`config.mk`:
```
export PLATFORM = asap7
export DESIGN_NAME = sum_serial_nb_flat
export DESIGN_NICKNAME = d
export VERILOG_FILES = /design/src/rtl/sum_pkg.sv /design/src/rtl/sum_serial_nb_if.sv /design/src/rtl/sum1b.sv /design/src/rtl/sum_serial_nb.sv /design/src/flat_wrapper.sv
export SDC_FILE = /design/constraint.sdc
export NUM_CORES = 1
export LEC_CHECK = 0
export BUFFER_PORTS_ARGS = -buffer_cell BUFx2_ASAP7_75t_R
export CORE_ASPECT_RATIO = 0.5
export CORE_MARGIN = 0.75
export CORE_UTILIZATION = 55
export CORNER = WC
export CTS_CLUSTER_SIZE = 8
export DETAILED_ROUTE_END_ITERATION = 10
export GPL_TIMING_DRIVEN = 0
export PLACE_DENSITY_LB_ADDON = 0.1
export SLEW_MARGIN = 20
export SYNTH_ARGS = -nofsm -noshare
export SYNTH_HDL_FRONTEND = slang
export SYNTH_SLANG_ARGS = --single-unit
```
`constraint.sdc`:
```
# times in ps, capacitances in fF
create_clock -name clk_i -period 875 [get_ports clk_i]
set_input_delay 43.75 -clock clk_i [delete_from_list [all_inputs] [get_ports clk_i]]
set_output_delay 43.75 -clock clk_i [all_outputs]
set_load 0.5 [all_outputs]
```
`src/rtl/sum_pkg.sv`:
```
// Shared types and helpers for the bit-serial adder/subtractor.
// No logic; state encoding, mode constants and counter sizing only.
package sum_pkg;

  typedef enum logic {
    IDLE = 1'b0,
    RUN  = 1'b1
  } state_t;

  localparam logic MODE_ADD = 1'b0;
  localparam logic MODE_SUB = 1'b1;

  function automatic int cnt_w(input int width);
    return $clog2(width);
  endfunction

endpackage

```
`src/rtl/sum_serial_nb_if.sv`:
```
// Operand/result bundle between operand logic and the serial adder.
// Start is a level sampled only while the adder is idle; no backpressure beyond busy.
interface sum_serial_nb_if #(
  parameter int WIDTH = 8
);
  logic             start_i;
  logic             sub_i;
  logic [WIDTH-1:0] a_i;
  logic [WIDTH-1:0] b_i;
  logic             ci_i;
  logic             busy_o;
  logic             done_o;
  logic [WIDTH-1:0] s_o;
  logic             co_o;
  logic             ov_o;

  modport master (
    output start_i, sub_i, a_i, b_i, ci_i,
    input  busy_o, done_o, s_o, co_o, ov_o
  );

  modport slave (
    input  start_i, sub_i, a_i, b_i, ci_i,
    output busy_o, done_o, s_o, co_o, ov_o
  );
endinterface

```
`src/rtl/sum1b.sv`:
```
// One-bit full adder cell, purely combinational.
// Latency 0; no flow control.
module sum1b (
  input  logic a_i,
  input  logic b_i,
  input  logic ci_i,
  output logic s_o,
  output logic co_o
);
  assign s_o  = a_i ^ b_i ^ ci_i;
  assign co_o = (a_i & b_i) | (ci_i & (a_i ^ b_i));
endmodule

```
`src/rtl/sum_serial_nb.sv`:
```
// Bit-serial add/subtract using one full-adder cell, LSB first.
// Latency: done pulses the cycle after accept+WIDTH; start is ignored while busy.
module sum_serial_nb
  import sum_pkg::*;
#(
  parameter int WIDTH = 8
) (
  input logic             clk_i,
  input logic             rst_i,
  sum_serial_nb_if.slave  bus
);
  localparam int             CW   = cnt_w(WIDTH);
  localparam logic [CW-1:0]  LAST = CW'(WIDTH - 1);

  state_t           state_q, state_d;
  logic [WIDTH-1:0] op_a_q, op_b_q, sum_q, s_q;
  logic [WIDTH-1:0] sum_nxt;
  logic [CW-1:0]    cnt_q;
  logic             carry_q, mode_q, co_q, ov_q, done_q;
  logic             fa_s, fa_co;
  logic             accept, last_bit;

  sum1b u_fa (
    .a_i  (op_a_q[0]),
    .b_i  (op_b_q[0]),
    .ci_i (carry_q),
    .s_o  (fa_s),
    .co_o (fa_co)
  );

  always_comb begin
    state_d  = state_q;
    accept   = 1'b0;
    last_bit = 1'b0;
    sum_nxt  = {fa_s, sum_q[WIDTH-1:1]};
    case (state_q)
      IDLE: begin
        if (bus.start_i) begin
          accept  = 1'b1;
          state_d = RUN;
        end
      end
      RUN: begin
        last_bit = (cnt_q == LAST);
        if (last_bit) state_d = IDLE;
      end
      default: state_d = IDLE;
    endcase
  end

  always_ff @(posedge clk_i) begin
    if (rst_i) state_q <= IDLE;
    else       state_q <= state_d;
  end

  always_ff @(posedge clk_i) begin
    if (rst_i) begin
      op_a_q  <= '0;
      op_b_q  <= '0;
      sum_q   <= '0;
      s_q     <= '0;
      cnt_q   <= '0;
      carry_q <= 1'b0;
      mode_q  <= MODE_ADD;
      co_q    <= 1'b0;
      ov_q    <= 1'b0;
      done_q  <= 1'b0;
    end else begin
      done_q <= 1'b0;
      if (accept) begin
        // Subtraction is a + ~b + ~borrow_in; the borrow is recovered from carry-out.
        op_a_q  <= bus.a_i;
        op_b_q  <= (bus.sub_i == MODE_SUB) ? ~bus.b_i : bus.b_i;
        carry_q <= (bus.sub_i == MODE_SUB) ? ~bus.ci_i : bus.ci_i;
        mode_q  <= bus.sub_i;
        sum_q   <= '0;
        cnt_q   <= '0;
      end else if (state_q == RUN) begin
        op_a_q  <= op_a_q >> 1;
        op_b_q  <= op_b_q >> 1;
        carry_q <= fa_co;
        sum_q   <= sum_nxt;
        if (last_bit) begin
          // carry_q here is the carry into the MSB, so overflow is cin_msb ^ cout.
          s_q    <= sum_nxt;
          co_q   <= (mode_q == MODE_SUB) ? ~fa_co : fa_co;
          ov_q   <= carry_q ^ fa_co;
          done_q <= 1'b1;
        end else begin
          cnt_q <= cnt_q + CW'(1);
        end
      end
    end
  end

  assign bus.busy_o = (state_q == RUN);
  assign bus.done_o = done_q;
  assign bus.s_o    = s_q;
  assign bus.co_o   = co_q;
  assign bus.ov_o   = ov_q;

endmodule

```
`src/flat_wrapper.sv`:
```
// flat-port wrapper written by rule: the top's interface ports become plain ports
module sum_serial_nb_flat import sum_pkg::*;
#(
  parameter int WIDTH = 8
)
  (clk_i, rst_i, bus_start_i, bus_sub_i, bus_a_i, bus_b_i, bus_ci_i, bus_busy_o, bus_done_o, bus_s_o, bus_co_o, bus_ov_o);
  sum_serial_nb_if #(.WIDTH(WIDTH)) bus_i ();
  input logic clk_i;
  input logic rst_i;
  input wire logic [$bits(bus_i.start_i)-1:0] bus_start_i;
  input wire logic [$bits(bus_i.sub_i)-1:0] bus_sub_i;
  input wire logic [$bits(bus_i.a_i)-1:0] bus_a_i;
  input wire logic [$bits(bus_i.b_i)-1:0] bus_b_i;
  input wire logic [$bits(bus_i.ci_i)-1:0] bus_ci_i;
  output wire logic [$bits(bus_i.busy_o)-1:0] bus_busy_o;
  output wire logic [$bits(bus_i.done_o)-1:0] bus_done_o;
  output wire logic [$bits(bus_i.s_o)-1:0] bus_s_o;
  output wire logic [$bits(bus_i.co_o)-1:0] bus_co_o;
  output wire logic [$bits(bus_i.ov_o)-1:0] bus_ov_o;
  assign bus_i.start_i = bus_start_i;
  assign bus_i.sub_i = bus_sub_i;
  assign bus_i.a_i = bus_a_i;
  assign bus_i.b_i = bus_b_i;
  assign bus_i.ci_i = bus_ci_i;
  assign bus_busy_o = bus_i.busy_o;
  assign bus_done_o = bus_i.done_o;
  assign bus_s_o = bus_i.s_o;
  assign bus_co_o = bus_i.co_o;
  assign bus_ov_o = bus_i.ov_o;
  sum_serial_nb #(.WIDTH(WIDTH)) u_core (.clk_i(clk_i), .rst_i(rst_i), .bus(bus_i));
endmodule
```
==> results of run 1 <==
-- cells by family (layout without fill, tap and decap cells) --
kind of cell / after synthesis / after routing / synth area share (%)
buf+inv: 59 / 97 / 13.7
compound gates: 51 / 51 / 23.8
simple gates: 43 / 43 / 13.7
flops: 40 / 40 / 41.9
xor+xnor: 11 / 11 / 6.33
fa+ha+maj: 1 / 1 / 0.733
-- flip-flops by register name, summed over array words and instances (netlist names), 3 cells and up --
name            count
u_core.bus.s_o      8
u_core.sum_q        7
u_core.op_a_q       8
u_core.op_b_q       8
u_core.cnt_q        3
-- stage by stage --
step | power, mW | area (sq um) | util [%] | hold WS (ps)
3_3_place_gp | 0.0636 | 31.1 | 63.7 | 75.9
5_1_grt | 0.0962 | 32.2 | 65.9 | 13.0
4_1_cts | 0.0936 | 32.1 | 65.8 | 1.31
3_5_place_dp | 0.0638 | 31.1 | 63.7 | 77.6
2_1_floorplan | 0.0612 | 27.9 | - | 67.7
6_report | 0.0930 | 32.2 | 65.9 | 15.9
-- area by class of cell --
type                            count  area [sq um]  area share, %
Buffer                             32          2.60           8.07
Clock buffer                        7          1.01           3.13
Inverter                           27          1.21           3.76
Multi-Input combinational cell    106          12.4           38.5
Sequential cell                    40          11.7           36.2
Tap cell                           36          1.05           3.26
Timing Repair Buffer               31          2.26           7.02
-- routing by layer --
layer  routed length [microns]  up-vias
M7                           0        -
M6                           0        0
M5                          13        0
M4                          33       25
M3                         185       73
M2                         180      902
M1                           -      741
-- worst max-delay path: cells and delay by family (launching register included) --
| family | cells | cell delay (ps) |
|---|---|---|
| flip-flops | 1 | 119 |
| buffers and inverters | 3 | 161 |
-- report_power, final --
part / leakage [nW] / switching, mW / internal, mW
clock: 18.9 / 0.0137 / 0.0173
sequential: 107 / 0.00182 / 0.0451
combinational: 249 / 0.00662 / 0.00813
-- how the worst max path moves through the flow --
stage,slack (ps),cells after the start,to,start
after floorplan,571,5,u_core.bus.s_o[0],u_core.bus.busy_o
after global placement,554,5,u_core.bus.s_o[7],u_core.bus.busy_o
after detailed placement,551,4,u_core.op_b_q[6],u_core.bus.busy_o
after CTS,466,3,bus_busy_o,u_core.bus.busy_o
after global routing,449,3,bus_busy_o,u_core.bus.busy_o
final,467,3,bus_busy_o,u_core.bus.busy_o
-- placed cells by master, fill, tap and decap left out, drive strengths merged --
cell type,instances
OR5,1
FA,1
OAI22,10
AO21,1
BUF,70
AOI211,7
INV,27
OR4,1
DFFHQN,40
AO32,8
NOR2,7
AND2,1
OA211,22
NAND2,31
OR3,2
XOR2,2
AOI21,3
XNOR2,9
==> results.md, run 1 <==
* Avg Cell Area, Syn at 0.136 sq um
* Clock period minus worst slack at 408 ps
* Max-slew violation count at 0
* RSZ-0062 raised after global routing: false
* Routed len/inst at 1.48 microns
* Worst hold-check path type: in2reg
* Setup tns final at 0 ps
* Most common cell in the netlist: DFFHQNx1_ASAP7_75t_R
* Data arrival, critical path at between 300 and 400 ps
* Required time at the endpoint of the critical path at 831 ps
* Overall die height at 6.53 microns
* Warnings from Yosys at 1
* Final worst path period share at 46.6%
* ANT cells at 0
* Final weighted congestion of routability-driven global placement at approximately 0.52
* Depth of the worst register-to-register path at 4
* Layout net count at 265
* CTS buffer count at 5
* Crit-path max cell delay at about 120 ps
* Global-route wire length before repair at between 700 and 800 microns
* Worst Path Max Fanout at 10
* Fill cells at 274
* Cell occurring most often along the worst timing path: BUFx2_ASAP7_75t_R
* Hold bufs inserted after CTS at 0
* Startpoint Class: flop
* CTS tree: built
* Critical-path top delay cell: DFFHQNx1_ASAP7_75t_R
* M4 GRT Util at 3.49%
* Reg2reg setup slack at approximately 540 ps
* Worst min-delay path startpoint: bus_start_i
* Sequential cell area fraction in the yosys report at 41.9%
* Share of cells above drive strength 1 at approximately 44%
* Crit path cell chain: INVx2, BUFx2, BUFx2
* Crit path kind: reg2out
* Area fraction of the dominant cell type after synthesis at 41.9%
* Initial core utilization at 57.1%
* R2R Path Start: u_core.bus.busy_o
* Transition time of the tightest slew-check pin at ~100 ps
* Number of global-route vias before repair at roughly 1800
* Die ar. at between 70 and 80 sq um
* Type of element capturing the critical path: primary output
* Overall track demand over capacity in global routing at 7.51%
* Remaining number of nets flagged by the antenna check after routing at 0
* Number of cells in the finished layout apart from fillers at 279
* Depth of the worst hold-timing path at 3
* End point of the worst hold path: u_core.bus.busy_o
* Via count at 1741
* Post-detailed-route via-to-cell ratio at between 6 and 7
* Synth top cells by count: DFFHQNx1_ASAP7_75t_R (40), NAND2x1_ASAP7_75t_R (31), BUFx2_ASAP7_75t_R (26), INVx1_ASAP7_75t_R (25), OA211x2_ASAP7_75t_R (22)
* Number of DRC markers after the initial detailed-route iteration at 29
* Number of iterations in the first detailed-routing pass at 3
* Capturing point of the worst reg2reg path: u_core.op_b_q[6]
* Routing usage on M2 at 16.3%
* Leakage dissipation at roughly 370 nW
* Worst relative slew slack at 67.4%
* Count of instances resized after the clock tree is built at 0
* Number of storage elements in the synthesis netlist at 40
* Pin count of the biggest net entering global routing at 13
* Clock Root Buffer: BUFx2_ASAP7_75t_R
* Synth area leaders: DFFHQNx1_ASAP7_75t_R (42%), NAND2x1_ASAP7_75t_R (9.7%), OA211x2_ASAP7_75t_R (9.2%)
* Area overhead of the layout relative to synthesis at 15.5%
* I/O Buffers at 30
* Outcome: finished clean
* Final number of setup-violating endpoints at 0
* Routed WL at 414 microns
* Post-synthesis cell type with the largest combined area: DFFHQNx1_ASAP7_75t_R
* Layer carrying the most global-route usage: M2
* Final hold violation count at 0
* Number of setup buffers added after CTS at 0
* Fraction of registers with async set/reset at 0%
* Peak supply drop at approximately 1.3 mV
* Global-route M3 utilization at 14.5%
* Half-perimeter wire length of the detailed placement result at 302 microns
* CTS HTree Levels at 2
* Total power density per cell area at 2890 nW/um^2
* Primary FF master, synth: DFFHQNx1_ASAP7_75t_R
* Count of placed standard cells including taps at between 200 and 300
* Achievable frequency at 2450 MHz
* DP Worst Slack at about 550 ps
* Synthesized netlist cell count at 205
* Final setup slack of the worst path at ~470 ps
* Later-pin clock latency in the skew report at 81 ps
* Clk slew on worst S/H paths at just under 60 ps
* Num rows at 18
* DRC at 0
* Core Region at 48.8 sq um
* Combined area of all synthesized cells at 27.9 sq um
* Worst-case clock buffer depth at 2
* Number of max-cap violations at 0
* Max Clock Skew at 8.91 ps
* Number of sinks handled by clock tree synthesis at 40
* X dimension of the die at approximately 12 microns
* Remaining global-route overflow at 0
* Number of nets produced by synthesis at roughly 230
* I/O Pins at 33
* Count of cell types in the netlist at 21
No activity file was read; power rests on OpenSTA's default activity.
==> run 2, diff against run 1 <==
- ABC_AREA: not set -> 1
- clock period: 875 -> 390 ps (I/O delays scaled with it)
==> run 2 against run 1 <==
Net effect: sequential cell count stayed put; die area rose by 9.8%; sequential share of layout area is 4.6 points lower; final cell count rose by 16%.
==> results.md, run 2 <==
* Outcome: finished clean
* Final number of setup-violating endpoints at 0 (unchanged)
* Die ar. at 82.9 sq um (+9.8%)
* Worst Path Max Fanout at 10 (unchanged)
* Combinational fraction of design power at 20.7% (+4.6 points)
* Largest family of logic cells by synthesized area: compound AO/OA/AOI/OAI gates
* Pin count of the biggest net entering global routing at 12 (-1)
* Overall die height at 6.83 microns (+4.5%)
* CTS tree: built
* Final worst path period share at 94.1%
* Later-pin clock latency in the skew report at 80 ps (-2 ps)
* Max-slew violation count at 0 (unchanged)
* Number of iterations in the first detailed-routing pass at 2 (-1)
* Number of global-route vias before repair at 1963 (+10%)
* Transition time of the tightest slew-check pin at 126 ps (+21.5 ps)
* Worst hold-check path type: in2reg
* Leakage dissipation at 440 nW (+18%)
* Routed len/inst at 1.44 microns (-2.8%)
* Count of placed standard cells including taps at 294 (+8.5%)
* Via count at 1985 (+14%)
* Peak supply drop at 2.78 mV (+120%)
* Fraction of registers with async set/reset at 0% (unchanged)
* Number of max-cap violations at 0 (unchanged)
* Area taken by flip-flops and latches at 11.7 sq um (unchanged)
* Post-synthesis cell type with the largest combined area: DFFHQNx1_ASAP7_75t_R
* Synth area leaders: DFFHQNx1_ASAP7_75t_R (37%), AOI21x1_ASAP7_75t_R (11%), NAND2x1_ASAP7_75t_R (7.6%)
* Worst relative slew slack at 60.7% (-6.7 points)
* Post-synthesis compound-gate area fraction at 25.9% (+2.2 points)
* Area overhead of the layout relative to synthesis at 18.2%
* ANT cells at 0 (unchanged)
* DP Worst Slack at 84.8 ps (-466 ps)
* Highest-count cells in the layout ignoring fill and taps: BUFx2_ASAP7_75t_R (56), DFFHQNx1_ASAP7_75t_R (40), INVx1_ASAP7_75t_R (37)
* CTS buffer count at 5 (unchanged)
* Number of storage elements in the synthesis netlist at 40 (unchanged)
* Type of element capturing the critical path: primary output
* Startpoint Class: flop
* Int Pwr at 148 uW (+110%)
* Sequential share of power at 50.8% (+0.3 points)
* Core Region at 54.6 sq um (+12%)
* DRC at 0 (unchanged)
* Remaining global-route overflow at 0 (unchanged)
* Number of sinks handled by clock tree synthesis at 40 (unchanged)
* Number of DRC markers after the initial detailed-route iteration at 38 (+31%)
* Layout net count at 307 (+16%)
* Switching fraction of total power at 26.4% (+2.5 points)
* Net switching power figure at 53.0 uW (+140%)
* Count of instances resized after the clock tree is built at 0 (unchanged)
* Worst-case clock buffer depth at 2 (unchanged)
* RSZ-0062 raised after global routing: false
* Clk slew on worst S/H paths at 35 ps (-24 ps)
* Final setup slack of the worst path at 22.9 ps (-444 ps)
* Area fraction of the dominant cell type after synthesis at 37.4% (-4.5 points)
* Crit path kind: reg2out
* Worst setup path startpoint: u_core.bus.busy_o
* Finished Cell Area at 36.9 sq um (+15%)
* Clock Root Buffer: BUFx4_ASAP7_75t_R
* Leading cell type in the layout, fill and taps excluded: BUFx2_ASAP7_75t_R
* Global-route wire length before repair at 813 microns (+11%)
* Post-detailed-route via-to-cell ratio at 6.15 (-1.5%)
* X dimension of the die at 12.2 microns (+5.1%)
* Setup tns final at 0 ps (unchanged)
* Data arrival, critical path at 348 ps (-16 ps)
* Most common cell in the netlist: DFFHQNx1_ASAP7_75t_R
* Initial core utilization at 57.2% (+0.095 points)
* Clock period minus worst slack at 367 ps
* Number of setup buffers added after CTS at 0 (unchanged)
* Final weighted congestion of routability-driven global placement at 0.495 (-5.4%)
* Fill cells at 297 (+8.4%)
* Warnings from Yosys at 1 (unchanged)
* Combined area of all synthesized cells at 31.2 sq um (+12%)
* R2R Path Start: u_core.bus.busy_o
* Overall track demand over capacity in global routing at 7.71% (+0.20 points)
* Worst min-delay path startpoint: bus_b_i[7]
* Half-perimeter wire length of the detailed placement result at 332 microns (+9.7%)
* Core occupancy in the finished layout at 67.6% (+1.7 points)
* Avg Cell Area, Syn at 0.138 sq um (+1.6%)
* Number of cells in the finished layout apart from fillers at 323 (+16%)
* Total power density per cell area at 5450 nW/um^2 (+89%)
* Share of power burned in the clock network at 28.5% (-4.8 points)
* Instance area at placement at 34.5 sq um (+11%)
* Achievable frequency at about 2700 MHz
* Synthesized netlist cell count at 226 (+10%)
* Number of nets produced by synthesis at 248 (+9.3%)
* Share of cells above drive strength 1 at 33.7% (-9.9 points)
* Post-synthesis share of cell area spent on xor and xnor gates at 5.65% (-0.68 points)
* Arithmetic-cell share of the synthesized area counting full adders, half adders and majority gates at 0.654% (-0.078 points)
* Fraction of the mapped netlist area in simple logic gates at 17.4% (+3.8 points)
* Depth of the worst hold-timing path at 4 (+1)
* Final hold violation count at 0 (unchanged)
* Multi-input gate area in the final layout at 15.5 sq um (+25%)
* Depth of the worst register-to-register path at 6 (+2)
* Remaining number of nets flagged by the antenna check after routing at 0 (unchanged)
* Sequential cell area fraction in the yosys report at 37.4% (-4.5 points)
* Num rows at 19 (+1)
* Required time at the endpoint of the critical path at 371 ps (-461 ps)
* Synth top cells by count: DFFHQNx1_ASAP7_75t_R (40), INVx1_ASAP7_75t_R (37), AOI21x1_ASAP7_75t_R (29), NAND2x1_ASAP7_75t_R (27), OAI21x1_ASAP7_75t_R (18)
* Routed WL at 466 microns (+13%)
* I/O Buffers at 30 (unchanged)
* CTS HTree Levels at 2 (unchanged)
* I/O Pins at 33 (unchanged)
* Count of cell types in the netlist at 28 (+33%)
* Primary FF master, synth: DFFHQNx1_ASAP7_75t_R
* Max Clock Skew at 6.02 ps (-2.89 ps)
-- run 2: cell types whose count changed after synthesis, moves of 8 or more --
| cell | before | now |
|---|---|---|
| OAI21x1_ASAP7_75t_R | 0 | 18 |
| OA211x2_ASAP7_75t_R | 22 | 0 |
| INVx1_ASAP7_75t_R | 25 | 37 |
| AOI22x1_ASAP7_75t_R | 0 | 16 |
| AOI21x1_ASAP7_75t_R | 3 | 29 |
| OAI22x1_ASAP7_75t_R | 10 | 0 |
| AO32x1_ASAP7_75t_R | 8 | 0 |
| BUFx2_ASAP7_75t_R | 26 | 3 |
-- run 2: path summary, 6_finish.rpt --
check / slack, ps / endpoint
min: 3 / u_core.op_b_q[7]
max: 23 / bus_busy_o
max reg2reg: 64 / u_core.op_a_q[0]
min reg2reg: 92 / u_core.bus.s_o[3]
-- run 2: area by class of cell --
| class | count | share of cell area [%] |
|---|---|---|
| Sequential cell | 40 | 31.6 |
| Timing Repair Buffer | 52 | 10.3 |
| Clock buffer | 7 | 2.13 |
| Inverter | 40 | 4.98 |
| Tap cell | 38 | 3.00 |
| Buffer | 14 | 5.97 |
| Multi-Input combinational cell | 132 | 42.0 |
-- run 2: worst max-delay path, cell delays in order (launching register included) --
cell and delay (ps):
DFFHQNx1_ASAP7_75t_R 122, INVx3_ASAP7_75t_R 33, BUFx6f_ASAP7_75t_R 44, BUFx12f_ASAP7_75t_R 35, BUFx2_ASAP7_75t_R 30
-- run 2: logic make-up (layout without fill, tap and decap cells) --
logic type      count (synthesis)  in the layout
flops                          40             40
simple gates                   54             54
fa+ha+maj                       1              1
compound gates                 66             66
xor+xnor                       11             11
buf+inv                        54            113
-- run 2: repair_timing --
| action | in CTS | in global routing |
|---|---|---|
| endpoints found under the hold margin | 16 | 0 |
| hold buffers | 22 | 0 |
| setup endpoints to repair | 0 | 0 |
-- run 2: per-layer routing --
metal  up-vias  GRT usage, %  wire (microns)
M1         825             -               -
M6           0             0               0
M2        1050          16.3             194
M3          93          17.0             227
M5           0          1.28              10
M4          17          2.68              33
M7           -             0               0
-- run 2: per-stage QoR --
stage	hold slack, ps	power (mW)
after floorplan	29.0	0.139
after global placement	45.7	0.144
after detailed placement	45.7	0.145
after CTS	3.92	0.202
after global routing	2.36	0.207
final	3.46	0.201
-- run 2: power by group through the flow --
stage                     registers (mW)  clock network (mW)  logic, mW
after floorplan                    0.106                   0     0.0328
after global placement             0.106                   0     0.0384
after detailed placement           0.106                   0     0.0388
after CTS                          0.102              0.0583     0.0418
after global routing               0.102              0.0611     0.0439
final                              0.102              0.0573     0.0416
==> run 3, diff against run 2 <==
- CORE_ASPECT_RATIO: 0.5 -> not set
==> run 3 against run 2 <==
Net effect: via count is 0.20% higher; hold slack worse by 0.22 ps; non-clock buffer count is 8 higher; power is 4.9% lower; worst setup slack better by 2.3 ps; clock power is 18% lower; register-to-register slack hardly changed; critical path type unchanged; largest cell class unchanged; highest routed layer unchanged.
==> results.md, run 3 (same netlist as run 2, synthesis figures left out) <==
* Worst-case clock buffer depth at 2 (unchanged)
* Number of DRC markers after the initial detailed-route iteration at 12 (-68%)
* Final weighted congestion of routability-driven global placement at 0.524 (+5.8%)
* Share of cells above drive strength 1 at 35.7% (+2.0 points)
* I/O Pins at 33 (unchanged)
* Via count at 1989 (+0.20%)
* Number of max-cap violations at 0 (unchanged)
* Routed len/inst at 1.33 microns (-7.6%)
* Die ar. at 81.6 sq um (-1.7%)
* Achievable frequency at 2740 MHz (+0.64%)
* Final number of setup-violating endpoints at 0 (unchanged)
* Clock Root Buffer: BUFx2_ASAP7_75t_R
* Crit path kind: reg2out
* Leading cell type in the layout, fill and taps excluded: BUFx2_ASAP7_75t_R
* Clk slew on worst S/H paths at 53 ps (+18 ps)
* Num rows at 27 (+8)
* Core Region at 54.7 sq um (+0.27%)
* Leakage dissipation at 443 nW (+0.59%)
* Data arrival, critical path at 345 ps (-2 ps)
* Required time at the endpoint of the critical path at 371 ps (about the same)
* I/O Buffers at 30 (unchanged)
* Max-slew violation count at 0 (unchanged)
* RSZ-0062 raised after global routing: false
* Initial core utilization at 57.0% (-0.15 points)
* Hold bufs inserted after CTS at 26 (+18%)
* Final hold violation count at 0 (unchanged)
* Pin count of the biggest net entering global routing at 12 (unchanged)
* DRC at 0 (unchanged)
* Number of iterations in the first detailed-routing pass at 2 (unchanged)
* Final worst path period share at 93.5% (-0.60 points)
* Half-perimeter wire length of the detailed placement result at 329 microns (-0.72%)
* Type of element capturing the critical path: primary output
* Worst hold-check path type: in2reg
* Highest-count cells in the layout ignoring fill and taps: BUFx2_ASAP7_75t_R (70), DFFHQNx1_ASAP7_75t_R (40), INVx1_ASAP7_75t_R (37)
* Overall track demand over capacity in global routing at 7.94% (+0.23 points)
* Layout net count at 315 (+2.6%)
* Overall die height at 9.03 microns (+32%)
* Global-route wire length before repair at 815 microns (+0.25%)
* CTS HTree Levels at 2 (unchanged)
* Later-pin clock latency in the skew report at 78 ps (about the same)
* Peak supply drop at 1.79 mV (-36%)
* Setup tns final at 0 ps (unchanged)
* Core occupancy in the finished layout at 69.0% (+1.4 points)
* Worst relative slew slack at 61.4% (+0.71 points)
* Max Clock Skew at 7.35 ps (+1.34 ps)
* Startpoint Class: flop
* Smallest hold slack at 3.24 ps (-0.217 ps)
* Post-detailed-route via-to-cell ratio at 5.72 (-7.0%)
* Number of setup buffers added after CTS at 0 (unchanged)
* Count of instances resized after the clock tree is built at 0 (unchanged)
* Outcome: finished clean
* Total power density per cell area at 5070 nW/um^2 (-7.1%)
* Clock period minus worst slack at 365 ps (-2.34 ps)
* Number of global-route vias before repair at 1917 (-2.3%)
* Remaining number of nets flagged by the antenna check after routing at 0 (unchanged)
* X dimension of the die at 9.03 microns (-26%)
* Transition time of the tightest slew-check pin at 123 ps (-2.28 ps)
* CTS buffer count at 5 (unchanged)
* Number of sinks handled by clock tree synthesis at 40 (unchanged)
* ANT cells at 0 (unchanged)
* CTS tree: built
* Routed WL at 464 microns (-0.43%)
* Worst Path Max Fanout at 10 (unchanged)
* Remaining global-route overflow at 0 (unchanged)
* Area overhead of the layout relative to synthesis at 21.1%
run 3: through the flow:
stage	total power [mW]	worst slack [ps]	cells	cell area, sq um
6_report	0.191	25.3	348	37.8
2_1_floorplan	0.139	103	226	31.2
3_3_place_gp	0.144	91.8	310	35.0
3_5_place_dp	0.145	90.5	310	35.0
5_1_grt	0.197	6.54	348	37.8
4_1_cts	0.192	20.3	344	37.5
run 3: path summary, 6_finish.rpt:
kind,from,endpoint,slack (ps),cells after the start
setup / recovery,u_core.bus.busy_o,bus_busy_o,25,4
hold / removal,bus_ci_i,u_core.carry_q,3,4
setup reg to reg,u_core.bus.busy_o,u_core.op_a_q[0],65,6
hold reg to reg,u_core.bus.s_o[4],u_core.bus.s_o[4],92,3
run 3: metal layers:
| layer | vias to the layer above | part of all wire (%) | global-route usage, % | wire [microns] |
|---|---|---|---|---|
| M5 | 0 | 2.6 | 1.97 | 12 |
| M3 | 71 | 50 | 16.0 | 231 |
| M2 | 1055 | 41 | 18.0 | 192 |
| M1 | 842 | - | - | - |
| M7 | - | 0 | 0 | 0 |
| M4 | 21 | 6.0 | 2.45 | 28 |
| M6 | 0 | 0 | 0 | 0 |
run 3: worst max-delay path, stage by stage, from the launching register on:
cell                  delay (ps)
DFFHQNx1_ASAP7_75t_R         124
INVx3_ASAP7_75t_R             32
BUFx6f_ASAP7_75t_R            43
BUFx12f_ASAP7_75t_R           35
BUFx2_ASAP7_75t_R             30
run 3: layout make-up:
type	instances	area, sq um
Clock buffer	8	0.627
Sequential cell	40	11.7
Tap cell	54	1.57
Timing Repair Buffer	60	4.37
Buffer	14	2.20
Multi-Input combinational cell	132	15.5
Fill cell	302	16.9
Inverter	40	1.84
run 3: report_power, final:
group / internal, mW / switching [mW]
registers: 0.0997 / 0.00201
clock network: 0.0177 / 0.0292
logic: 0.0199 / 0.0224
total: 0.137 / 0.0536
